[src/rtl/text_lcd_pkg.sv]
// text_lcd_pkg: shared types and constants for the text LCD reader and write sequencer.
package text_lcd_pkg;
  typedef enum logic [2:0] {ST_IDLE, ST_SETUP, ST_E_HIGH, ST_HOLD, ST_GAP} lcd_state_e;
  localparam logic RS_INSTR = 1'b0;
  localparam logic RS_DATA = 1'b1;
  localparam int BF_BIT = 7;
  localparam int T_AS_DEF = 2;
  localparam int T_PW_DEF = 8;
  localparam int T_H_DEF = 2;
  localparam int T_GAP_DEF = 4;
  localparam int POLL_MAX_DEF = 1000;
endpackage

[src/rtl/lcd_phase_timer.sv]
// lcd_phase_timer: loadable down-counter whose expire pulse marks the last cycle of a phase.
module lcd_phase_timer #(
  parameter int W = 8
) (
  input  logic         clk,
  input  logic         rst,
  input  logic         load_i,
  input  logic [W-1:0] val_i,
  output logic         expire_o
);
  logic [W-1:0] cnt_q, cnt_d;
  always_comb cnt_d = load_i ? val_i : (cnt_q != '0 ? cnt_q - W'(1) : cnt_q);
  always_ff @(posedge clk) cnt_q <= rst ? '0 : cnt_d;
  assign expire_o = cnt_q == W'(1);
endmodule

[src/rtl/text_lcd_reader.sv]
// text_lcd_reader: HD44780 read cycles (BF/AC or data) with optional busy-flag polling.
module text_lcd_reader
  import text_lcd_pkg::*;
#(
  parameter int T_AS     = T_AS_DEF,
  parameter int T_PW     = T_PW_DEF,
  parameter int T_H      = T_H_DEF,
  parameter int T_GAP    = T_GAP_DEF,
  parameter int POLL_MAX = POLL_MAX_DEF
) (
  input  logic       clk,
  input  logic       rst,
  input  logic       req_valid,
  output logic       req_ready,
  input  logic       req_rs,
  input  logic       req_poll,
  output logic       rsp_valid,
  output logic [7:0] rsp_data,
  output logic       rsp_bf,
  output logic [6:0] rsp_ac,
  output logic       rsp_timeout,
  output logic       LCD_E,
  output logic       LCD_RS,
  output logic       LCD_RW,
  input  logic [7:0] LCD_DATA_IN,
  output logic       LCD_RD_EN
);
  localparam int TW = 8;
  lcd_state_e state_q, state_d;
  logic rs_q, rs_d, poll_q, poll_d;
  logic [15:0] pcnt_q, pcnt_d;
  logic [7:0] cap_q, cap_d, rsp_data_q, rsp_data_d;
  logic rsp_valid_q, rsp_valid_d, rsp_to_q, rsp_to_d;
  logic ld, tmr_exp;
  logic [TW-1:0] ld_val;
  lcd_phase_timer #(.W(TW)) u_timer (
    .clk      (clk),
    .rst      (rst),
    .load_i   (ld),
    .val_i    (ld_val),
    .expire_o (tmr_exp)
  );
  always_comb begin
    state_d = state_q;
    rs_d = rs_q;
    poll_d = poll_q;
    pcnt_d = pcnt_q;
    cap_d = cap_q;
    rsp_valid_d = 1'b0;
    rsp_data_d = rsp_data_q;
    rsp_to_d = rsp_to_q;
    ld = 1'b0;
    ld_val = '0;
    case (state_q)
      ST_IDLE: if (req_valid) begin
        state_d = ST_SETUP;
        rs_d = req_rs;
        poll_d = req_poll & ~req_rs;
        pcnt_d = '0;
        ld = 1'b1;
        ld_val = TW'(T_AS);
      end
      ST_SETUP: if (tmr_exp) begin
        state_d = ST_E_HIGH;
        ld = 1'b1;
        ld_val = TW'(T_PW);
      end
      ST_E_HIGH: if (tmr_exp) begin
        state_d = ST_HOLD;
        cap_d = LCD_DATA_IN;
        ld = 1'b1;
        ld_val = TW'(T_H);
      end
      ST_HOLD: if (tmr_exp) begin
        state_d = ST_GAP;
        ld = 1'b1;
        ld_val = TW'(T_GAP);
      end
      ST_GAP: if (tmr_exp) begin
        // Re-poll only while busy and the read budget is not yet spent
        if (poll_q && cap_q[BF_BIT] && (pcnt_q + 16'd1 < 16'(POLL_MAX))) begin
          state_d = ST_SETUP;
          pcnt_d = pcnt_q + 16'd1;
          ld = 1'b1;
          ld_val = TW'(T_AS);
        end else begin
          state_d = ST_IDLE;
          rsp_valid_d = 1'b1;
          rsp_data_d = cap_q;
          rsp_to_d = poll_q & cap_q[BF_BIT];
        end
      end
      default: state_d = ST_IDLE;
    endcase
  end
  always_ff @(posedge clk) begin
    if (rst) begin
      state_q <= ST_IDLE;
      rs_q <= 1'b0;
      poll_q <= 1'b0;
      pcnt_q <= '0;
      cap_q <= '0;
      rsp_valid_q <= 1'b0;
      rsp_data_q <= '0;
      rsp_to_q <= 1'b0;
    end else begin
      state_q <= state_d;
      rs_q <= rs_d;
      poll_q <= poll_d;
      pcnt_q <= pcnt_d;
      cap_q <= cap_d;
      rsp_valid_q <= rsp_valid_d;
      rsp_data_q <= rsp_data_d;
      rsp_to_q <= rsp_to_d;
    end
  end
  assign req_ready = state_q == ST_IDLE;
  assign LCD_E = state_q == ST_E_HIGH;
  assign LCD_RD_EN = state_q inside {ST_SETUP, ST_E_HIGH, ST_HOLD};
  assign LCD_RW = LCD_RD_EN;
  assign LCD_RS = LCD_RD_EN & rs_q;
  assign rsp_valid = rsp_valid_q;
  assign rsp_data = rsp_data_q;
  assign rsp_bf = rsp_data_q[BF_BIT];
  assign rsp_ac = rsp_data_q[BF_BIT-1:0];
  assign rsp_timeout = rsp_to_q;
endmodule
[config.mk]
export PLATFORM = ihp-sg13g2
export DESIGN_NAME = text_lcd_reader
export DESIGN_NICKNAME = d
export VERILOG_FILES = /design/src/rtl/text_lcd_pkg.sv /design/src/rtl/lcd_phase_timer.sv /design/src/rtl/text_lcd_reader.sv
export SDC_FILE = /design/constraint.sdc
export NUM_CORES = 1
export LEC_CHECK = 0
export BUFFER_PORTS_ARGS = -buffer_cell sg13g2_buf_2
export CORE_UTILIZATION = 50
export DETAILED_ROUTE_END_ITERATION = 7
export PLACE_DENSITY = 0.8
export SLEW_MARGIN = 30
export SYNTH_ARGS = -nofsm -noshare
export SYNTH_HDL_FRONTEND = slang
export SYNTH_SLANG_ARGS = --single-unit
[constraint.sdc]
create_clock -name clk -period 1.6 [get_ports clk]
set_clock_uncertainty 0.1 [all_clocks]
set_input_delay 0.08 -clock clk [delete_from_list [all_inputs] [get_ports clk]]
set_output_delay 0.08 -clock clk [all_outputs]
set_load 0.01 [all_outputs]
[After elaboration in Yosys (flattened, before gate mapping)]
Index checks and enable logic that the tools add are counted.
Word-level totals
  input bits: 13
  output and inout port bits: 23
  word-level logic and storage cells: 70
  bits in registers: 47
Operators by class
  eq/ne operators: 11
  bitwise operators: 7
  reduce and logical (&&, ||, !) cells: 14
  add/sub/neg operators: 2
  muxes and demuxes: 26
  $lt $le $gt $ge: 1
Operators with widths (count)
  16-bit two-way mux: 3
  16-bit one-hot mux with 2 select lines: 1
  4-bit one-hot mux with 5 select lines: 1
  3-bit two-way mux: 6
  16-bit by 1-bit adder with 16-bit output (second input constant): 1
  16-bit by 10-bit < comparator with 1-bit output (second input constant): 1
  8-bit two-way mux: 2
  3-bit one-hot mux with 5 select lines: 1
  2-bit inequality test (second input constant): 5
  8-bit by 1-bit equality test with 1-bit output (second input constant): 1
  2-bit two-way mux: 4
  8-bit nonzero test: 1
  8-bit by 1-bit subtractor with 8-bit output (second input constant): 1
  3-bit by 2-bit equality test with 1-bit output (second input constant): 2
  1-bit two-way mux: 6
  3-bit OR reduction: 2
  5-bit AND reduction: 1
  4-bit two-way mux: 1
  1-bit NOT: 4
  2-bit AND reduction: 2
  4-bit AND reduction: 1
  2-bit nonzero test: 2
  1-bit AND: 3
  3-bit by 1-bit equality test with 1-bit output (second input constant): 1
  7 further kinds: 8

[Longest topological paths before layout]
Gate-level depths: netlist (run 1).
  depth after elaboration: 7
  gate-level depth with buffers: 8

[By module]
A second synthesis (run 1) with hierarchy kept.
Unflattened totals
  cells, all modules: 290
  area, all modules: 4541.3 µm²
By module, submodules not included
  text_lcd_reader: sequential area each 1910.6 µm², cells each 235, area each 3695.9 µm², instances 1
  lcd_phase_timer: sequential area each 391.9 µm², cells each 55, area each 845.5 µm², instances 1

[Least setup slack after synthesis (run 1)]
OpenSTA, ideal clock, no wires.
  path kind: flip-flop to flip-flop
  from: register pcnt_q[0]
  to: register rsp_data_q[7] (netlist: rsp_data[7])
  setup time: 117 ps
  stages on the path, launching flop included: 9
  data required time: 1383 ps
  data arrival time: 1141 ps
  setup slack: 242 ps
  path buffers: 2
  cell sequence: dfrbpq_1 -> and3_2 -> and3_1 -> buf_8 -> nand3_1 -> nand3_1 -> buf_2 -> mux2_1 -> and2_1
Between the ends
  cells in the longest elaborated chain, start to end: 5
RTL lines
  start, declared: line text_lcd_reader.sv:31  | logic [15:0] pcnt_q, pcnt_d;
  start signal, assigned: line text_lcd_reader.sv:110  | pcnt_q <= pcnt_d;
  16-bit by 1-bit adder with 16-bit output: line text_lcd_reader.sv:81  | if (poll_q && cap_q[BF_BIT] && (pcnt_q + 16'd1 < 16'(POLL_MAX))) begin
  16-bit by 10-bit < comparator with 1-bit output: line text_lcd_reader.sv:81
  1-bit logical AND: line text_lcd_reader.sv:81
  1-bit NOT (no line)
  3-bit AND reduction (no line)
  end signal, assigned: line text_lcd_reader.sv:113  | rsp_data_q <= rsp_data_d;
  end, declared: line text_lcd_reader.sv:32  | logic [7:0] cap_q, cap_d, rsp_data_q, rsp_data_d;
Every way passes these cells.
A chain may end at the register's enable or synchronous reset.

[Final worst setup path (run 1)]
  from: register u_timer.cnt_q[4]
  to: register rsp_to_q (netlist: rsp_timeout)
Between the ends
  cells in the longest elaborated chain, start to end: 2
RTL lines
  start, declared: line lcd_phase_timer.sv:11  | logic [W-1:0] cnt_q, cnt_d;
  start signal, assigned: line lcd_phase_timer.sv:13  | always_ff @(posedge clk) cnt_q <= rst ? '0 : cnt_d;
  8-bit by 1-bit equality test with 1-bit output: line lcd_phase_timer.sv:14  | assign expire_o = cnt_q == W'(1);
  3-bit AND reduction (no line)
  end signal, assigned: line text_lcd_reader.sv:114  | rsp_to_q <= rsp_to_d;
  end, declared: line text_lcd_reader.sv:33  | logic rsp_valid_q, rsp_valid_d, rsp_to_q, rsp_to_d;
Every way passes these cells.

==> metrics list, run 1 <==
- The clock drives 47 sinks.
- Using the TritonRoute via totals, the vias-per-cell ratio works out to 5.861.
- Count of different cell masters after synthesis: 33
- In this run the remaining antenna-violating nets after routing total 0.
- The filler cells instantiated in the layout total 449.
* Final setup vio count: 0
- Of all cell types, the one taking the most synthesized area is sg13g2_dfrbpq_1.
- Measured along the x axis, the die boundary spans 130.5 um.
* Syn Inst Count: 296
- Die outline area: 17040 sq um
- STA puts the critical path data required time at 1.60 ns.
- The clock passes through at most 2 buffers.
- Along the worst path, the maximum fanout reaches 8.
- Nets@finish: 418
- Length of routed Metal3 wiring: 3515 um
* Clock root buffer master: sg13g2_buf_4
- At the worst endpoint, the arrival time is 1.51 ns.
* I/O pin count: 36
- STA classifies the critical path endpoint as a flip-flop.
* Measured slew at the worst slew-check pin: 0.3453 ns
- Fraction of layout cells with a size suffix above 1: 0.1262
* Total length of routed wires: 8924 um
* Share of Yosys cell area claimed by the top area cell type: 0.5046
* DR DRC count: 0
- In the post-synthesis netlist, the biggest area contributors are sg13g2_dfrbpq_1 (50%), sg13g2_nand2_1 (7.2%), sg13g2_a21oi_1 (6.2%), sg13g2_nand3_1 (4.0%), sg13g2_o21ai_1 (3.8%).
- Die Span Y: 130.5 um
- The final hold violation count is 0.
* Layout Area Growth over Synthesis: 21.75%
* Routed via count: 2368
* WS Path Type: flip-flop to flip-flop
- Number of storage elements in the synthesis netlist: 47
- Worst hold slack after final layout: 0.06516 ns
- TritonCTS built the clock tree.
* Worst skew pair latency: 0.23 ns
- Max-fanout violation count: 0
- In this run the tightest slew margin relative to its limit is 0.8623.
* Number of detailed-routing iterations run before antenna repair: 4
* Initial Util: 0.5293
- Each instance of the synthesized netlist takes up on average 15.42 sq um.
* Clock input transition at the sequential cells of the worst setup and hold paths: 0.05 ns
- Maximum clock frequency: 0.6610 GHz
* Combined area of all synthesized cells: 4563 sq um
* 1st-iter DRT viols: 105
- IR analysis of the VDD net gives a maximum drop of 3778 uV.
- Avg WL per Cell: 22.09 um
- For this run, the register share of the synthesized area comes to 0.5046.
- The worst hold path belongs to the class input pin to flip-flop.
- Input and output buffers added on the ports amount to 35.
- In the global route stage, overall resource usage came out at 0.07256.
- Vias in the first global route: 2235
* Metal2 wire length: 4735 um
- For this run, the number of Yosys warnings is 1.
- Placed instance area: 5202 sq um
- After floorplanning, the core was sized to cover 8622 sq um.
- Number of rows created at floorplan: 24
* Pin count of the biggest net entering global routing: 9
- Summed over all layers, the global routing overflow is 0.
* Post-layout utilization of the core: 0.6444
- The number of antenna violations at the first check in global routing is 0.
* GP Congestion: 0.4824
* Well tap count: 0
- Number of buffers inserted during clock tree synthesis: 9
* Crit path time final: 1.513 ns
- In this run the number of H-tree levels came out at 3.
- Detailed placer's ending HPWL: 6689 um
- With fillers left out, the area of the finished cells amounts to 5556 sq um.
* Status: completed
* Antenna Cells: 0
- The analysis attributes to cell leakage a power of 0.2152 uW.
- Dividing total power by cell area gives a power density of 474.0 nW/um^2.
- Period utilization: 0.9455
- Summed over all nets, wire length on Metal4 after detailed routing comes to 626 um.
- In the layout the commonest cells are sg13g2_dfrbpq_1 (47), sg13g2_tiehi (47), sg13g2_nand2_1 (45), sg13g2_buf_2 (35), sg13g2_a21oi_1 (31).
- Global-route wire length before repair: 13960 um
* Kind of start point of the critical path: flip-flop
* Max-Cap Viols: 0
- Max-slew violation count: 0
- For the final routed database, the setup TNS stands at 0 ns.
==> routing by layer <==
metal	GRT usage	vias up	part of all wire
Metal1	-	1225	-
Metal2	0.1948	1035	0.53
Metal3	0.1037	105	0.39
Metal4	0.004111	3	0.070
Metal5	0	-	0.0053
==> registers in the layout (all words and copies together), names as in the netlist <==
register	flops
state_q	3
pcnt_q	16
cap_q	8
rsp_valid	1
rsp_data	8
rsp_timeout	1
u_timer.cnt_q	8
poll_q	1
rs_q	1
==> power breakdown <==
part | internal (uW) | switching [uW] | total (uW)
registers | 1680 | 42.3 | 1720
clock network | 209 | 246 | 455
logic | 181 | 279 | 460
total | 2070 | 568 | 2630
==> critical path: stages (launching register included) <==
cell,delay (ns)
sg13g2_dfrbpq_1,0.22
sg13g2_nor4_2,0.17
sg13g2_nand3_1,0.14
sg13g2_buf_4,0.12
sg13g2_nor2_1,0.16
sg13g2_buf_1,0.23
sg13g2_nand4_1,0.15
sg13g2_a21oi_1,0.09
==> repair_timing <==
action                                 CTS  global route
setup endpoints to repair                0            19
gates resized for setup                  0             2
setup buffers                            0             5
endpoints found under the hold margin   10             0
hold buffers                            10             0
==> cells in the mapped netlist <==
| cell | number |
|---|---|
| sg13g2_nor2_1 | 19 |
| sg13g2_buf_4 | 1 |
| sg13g2_nor4_2 | 1 |
| sg13g2_mux2_1 | 3 |
| sg13g2_buf_1 | 17 |
| sg13g2_nor4_1 | 3 |
| sg13g2_buf_8 | 1 |
| sg13g2_nand2_1 | 45 |
| sg13g2_nor2b_1 | 6 |
| sg13g2_and2_1 | 14 |
| sg13g2_and3_2 | 1 |
| sg13g2_buf_2 | 2 |
| sg13g2_or2_1 | 3 |
| sg13g2_nand3b_1 | 2 |
| sg13g2_nand2_2 | 1 |
| sg13g2_or4_1 | 3 |
| sg13g2_o21ai_1 | 19 |
| sg13g2_a221oi_1 | 1 |
| sg13g2_a21oi_1 | 31 |
| sg13g2_nand2b_1 | 4 |
| sg13g2_xnor2_1 | 3 |
| sg13g2_nand4_1 | 4 |
| sg13g2_a22oi_1 | 7 |
| sg13g2_inv_1 | 9 |
| sg13g2_dfrbpq_1 | 47 |
| sg13g2_a21o_1 | 4 |
| sg13g2_and4_1 | 1 |
| sg13g2_tiehi | 1 |
| sg13g2_nand3_1 | 20 |
| sg13g2_a21oi_2 | 1 |
| sg13g2_or3_1 | 1 |
| sg13g2_nor3_1 | 16 |
| sg13g2_and3_1 | 5 |
==> through the flow <==
| step | setup WS, ns | total power [uW] | instances |
|---|---|---|---|
| after floorplan | 0.2423 | 2032 | 342 |
| after global placement | 0.1118 | 2136 | 379 |
| after detailed placement | 0.06609 | 2157 | 379 |
| after CTS | 0.04627 | 2625 | 399 |
| after global routing | -0.02978 | 2748 | 404 |
| final | 0.08713 | 2634 | 404 |
==> worst paths after layout <==
kind,from,cells past startpoint,endpoint,slack (ns)
worst max-delay path,u_timer.cnt_q[4],7,rsp_timeout,0.09
worst min-delay path,rst,3,rsp_data[2],0.07
worst max register to register,u_timer.cnt_q[4],7,rsp_timeout,0.09
worst min register to register,pcnt_q[14],1,pcnt_q[14],0.20
==> cell type report <==
class / instances / area [sq um] / area share
multi-input combinational: 218 / 2036 / 0.3664
tie: 47 / 341.1 / 0.06140
timing repair buffer: 73 / 691.3 / 0.1244
sequential: 47 / 2302 / 0.4144
inverter: 9 / 48.99 / 0.008818
clock buffer: 9 / 130.6 / 0.02351
clock inverter: 1 / 5.443 / 0.0009798
==> kinds of logic after synthesis <==
| logic type | count (synthesis) | synth area share |
|---|---|---|
| simple gates | 149 | 0.2887 |
| buf+inv | 30 | 0.05010 |
| compound gates | 63 | 0.1335 |
| other cells | 1 | 0.001591 |
| flops | 47 | 0.5046 |
| xor+xnor | 3 | 0.009543 |
| mux | 3 | 0.01193 |
(Power assumes the default switching activity.)
==> run 2, diff against run 1 <==
- CORE_ASPECT_RATIO: unset -> 0.8
==> run 2 against run 1 <==
  * Worst setup slack gained 0.013 ns
  * Flip-flop and latch count stayed put
  * Largest cell class unchanged
  * Register-to-register slack hardly changed
  * Sequential share of layout area is 0.39 points lower
  * Design area grew 0.95%
  * Worst hold slack better by 0.027 ns
  * Power fell by 0.93%
  * Via count fell by 1.5%
  * Global-route usage is 0.26 points higher
==> metrics list, run 2 (synthesis gave the netlist of run 1 again) <==
* I/O pin count: 36 (unchanged)
- The core region area was 8822 sq um (+2.3%).
- Kind of start point of the critical path: flip-flop
- The cell area power density came to 465.2 nW/um^2 (-1.9%).
* Initial antenna violation count: 0 (unchanged)
- Avg WL per Cell: 21.68 um (-1.9%)
- Global-route wire length before repair: 14540 um (+4.1%)
- DR DRC count: 0 (unchanged)
- Max-fanout violation count: 0 (unchanged)
* Die X-Extent: 141.8 um (+8.6%)
- The tapcell count came to 0 (unchanged).
* Worst skew pair latency: 0.23 ns (about the same)
* Slew margin rel.: 0.9101 (+0.04786)
- The fraction of layout cells with a size suffix above 1 was 0.1376 (+0.01135).
- Path category of the worst min-delay check: input pin to flip-flop
* Period utilization: 0.9373 (-0.008195)
- Max-Cap Viols: 0 (unchanged)
* Number of clock sinks: 47 (unchanged)
- The filler cell count in the final layout came to 464 (+3.3%).
- The CTS H-tree depth is 3 (unchanged).
- The antenna diode instance count came to 0 (unchanged).
* Overall fraction of global-route tracks in use: 0.07515 (+0.002592)
- The run finished with clean final reports.
- The full die area was 17080 sq um (+0.25%).
* Total length of routed wires: 8822 um (-1.1%)
- The required time reported for the critical path endpoint came to 1.61 ns (about the same).
- The DRC marker count from the first detailed-route iteration is 204 (+94%).
- Layout Area Growth over Synthesis: 22.90%
- The critical path goes through buf_1 -> nor3_2 -> and2_1 -> nand3b_1 -> dlygate4sd3_1 -> a21oi_1.
* Largest incremental delay on the critical path: 0.39 ns (+0.16 ns)
* Maximum vdd drop: 3512 uV (-7.0%)
- Initial Util: 0.5173 (-0.01197)
- Leakage Power: 0.2273 uW (+5.6%)
- Clock input transition at the sequential cells of the worst setup and hold paths: 0.04 ns (about the same)
* WS Path Type: flip-flop to flip-flop
- Most used cells in the layout excluding fill and tap cells: sg13g2_dfrbpq_1 (47), sg13g2_tiehi (47), sg13g2_nand2_1 (45), sg13g2_buf_2 (39), sg13g2_a21oi_1 (30)
- The maximum count of clock buffers along a single path was 2 (unchanged).
* Crit path time final: 1.500 ns (-0.01311 ns)
- In this run the clock root is driven by a sg13g2_buf_4.
- The detailed placer's ending HPWL came to 6824 um (+2.0%).
- The via count came to 2333 (-1.5%).
- The post-placement setup slack was 0.05264 ns (-0.01345 ns).
* Crit-path max FO: 6 (-2)
- The number of core rows came to 22 (-8.3%).
- Measured slew at the worst slew-check pin: 0.2253 ns (-0.1200 ns)
- The number of detailed-route iterations in the first pass is 4 (unchanged).
- The path depth of the worst reg2reg path was 6 (-1).
* Worst hold path stage count: 4 (+1)
- The number of max-slew violations in the final report was 0 (unchanged).
- The final hold violation count came to 0 (unchanged).
* Standard cell with the maximum stage delay on the critical path: sg13g2_dlygate4sd3_1
* GP Congestion: 0.4722 (-2.1%)
- TritonCTS clock tree: built
* Flip-flop count of the largest register after layout: 16 (unchanged)
- Antenna viol nets, final: 0 (unchanged)
* Register with the highest flop count: pcnt_q
- The share of the core filled with cells came to 0.6357 (-0.008613).
* Final setup vio count: 0 (unchanged)
* Final setup slack of the worst path: 0.1002 ns (+0.01311 ns)
- Maximum clock frequency: 0.6668 GHz (+0.87%)
* DR vias/cell: 5.732 (-2.2%)
* Die Span Y: 120.4 um (-7.7%)
* # port buffers: 35 (unchanged)
- The total grt overflow was 0 (unchanged).
- STA classifies the critical path endpoint as a flip-flop.
- The number of buffers created by CTS came to 9 (unchanged).
* Worst path arrival time: 1.51 ns (about the same)
- Vias in the first global route: 2404 (+7.6%)
- Pin count of the biggest net entering global routing: 9 (unchanged)
- Nets@finish: 421 (+0.72%)
[run 2: changes by cell type in the layout (fill, tap and decap cells not counted)]
cell and delta:
sg13g2_buf_2 +4, sg13g2_buf_1 -3, sg13g2_dlygate4sd3_1 +2, sg13g2_a21oi_1 -1
sg13g2_a21oi_2 +1
[run 2: through the flow]
stage / std cells / area [sq um] / power (uW) / hold WS, ns / TNS (ns)
2_1_floorplan: 342 / 4897 / 2032 / 0.08576 / 0
3_3_place_gp: 380 / 5213 / 2132 / 0.1444 / 0
3_5_place_dp: 380 / 5213 / 2144 / 0.1516 / 0
4_1_cts: 402 / 5545 / 2610 / 0.07330 / 0
5_1_grt: 407 / 5608 / 2727 / 0.08438 / -0.003431
6_report: 407 / 5608 / 2609 / 0.09244 / 0
[run 2: cell type report]
type,instances,area (sq um),share of cell area
flip-flops and latches,47,2302,0.4105
inverters,9,48.99,0.008735
multi-input cells,218,2041,0.3640
clock inverters,1,5.443,0.0009706
repair buffers,76,738.5,0.1317
tie cells,47,341.1,0.06082
clock buffers,9,130.6,0.02329
[run 2: per-layer routing]
| metal | GRT usage | vias up | share of wire | routed length (um) |
|---|---|---|---|---|
| Metal5 | 0 | - | 0 | 0 |
| Metal4 | 0 | 0 | 0.036 | 314 |
| Metal1 | - | 1228 | - | - |
| Metal2 | 0.1860 | 1032 | 0.52 | 4578 |
| Metal3 | 0.1222 | 73 | 0.45 | 3930 |
[run 2: what timing repair did]
| item | in CTS | in global routing |
|---|---|---|
| endpoints found under the hold margin | 12 | 0 |
| hold buffers | 12 | 0 |
| resized for setup | 0 | 4 |
| setup buffers | 0 | 5 |
| setup endpoints to repair | 0 | 26 |
[run 2: critical path, delay by kind of cell (launching register included)]
kind | cells | cell delay, ns
AND/OR/NAND/NOR | 3 | 0.47
flip-flops | 1 | 0.20
AO/OA/AOI/OAI | 1 | 0.08
buffers and inverters | 2 | 0.53
[run 2: where the power goes]
group	total [uW]	internal (uW)	switching (uW)
sequential	1720	1680	43.9
clock	455	208	246
combinational	434	177	257
total	2610	2060	547
[run 2: final timing paths]
path / start / endpoint / slack (ns)
max: state_q[1] / poll_q / 0.10
min: req_valid / u_timer.cnt_q[3] / 0.09
max reg2reg: state_q[1] / poll_q / 0.10
min reg2reg: rsp_timeout / rsp_timeout / 0.20
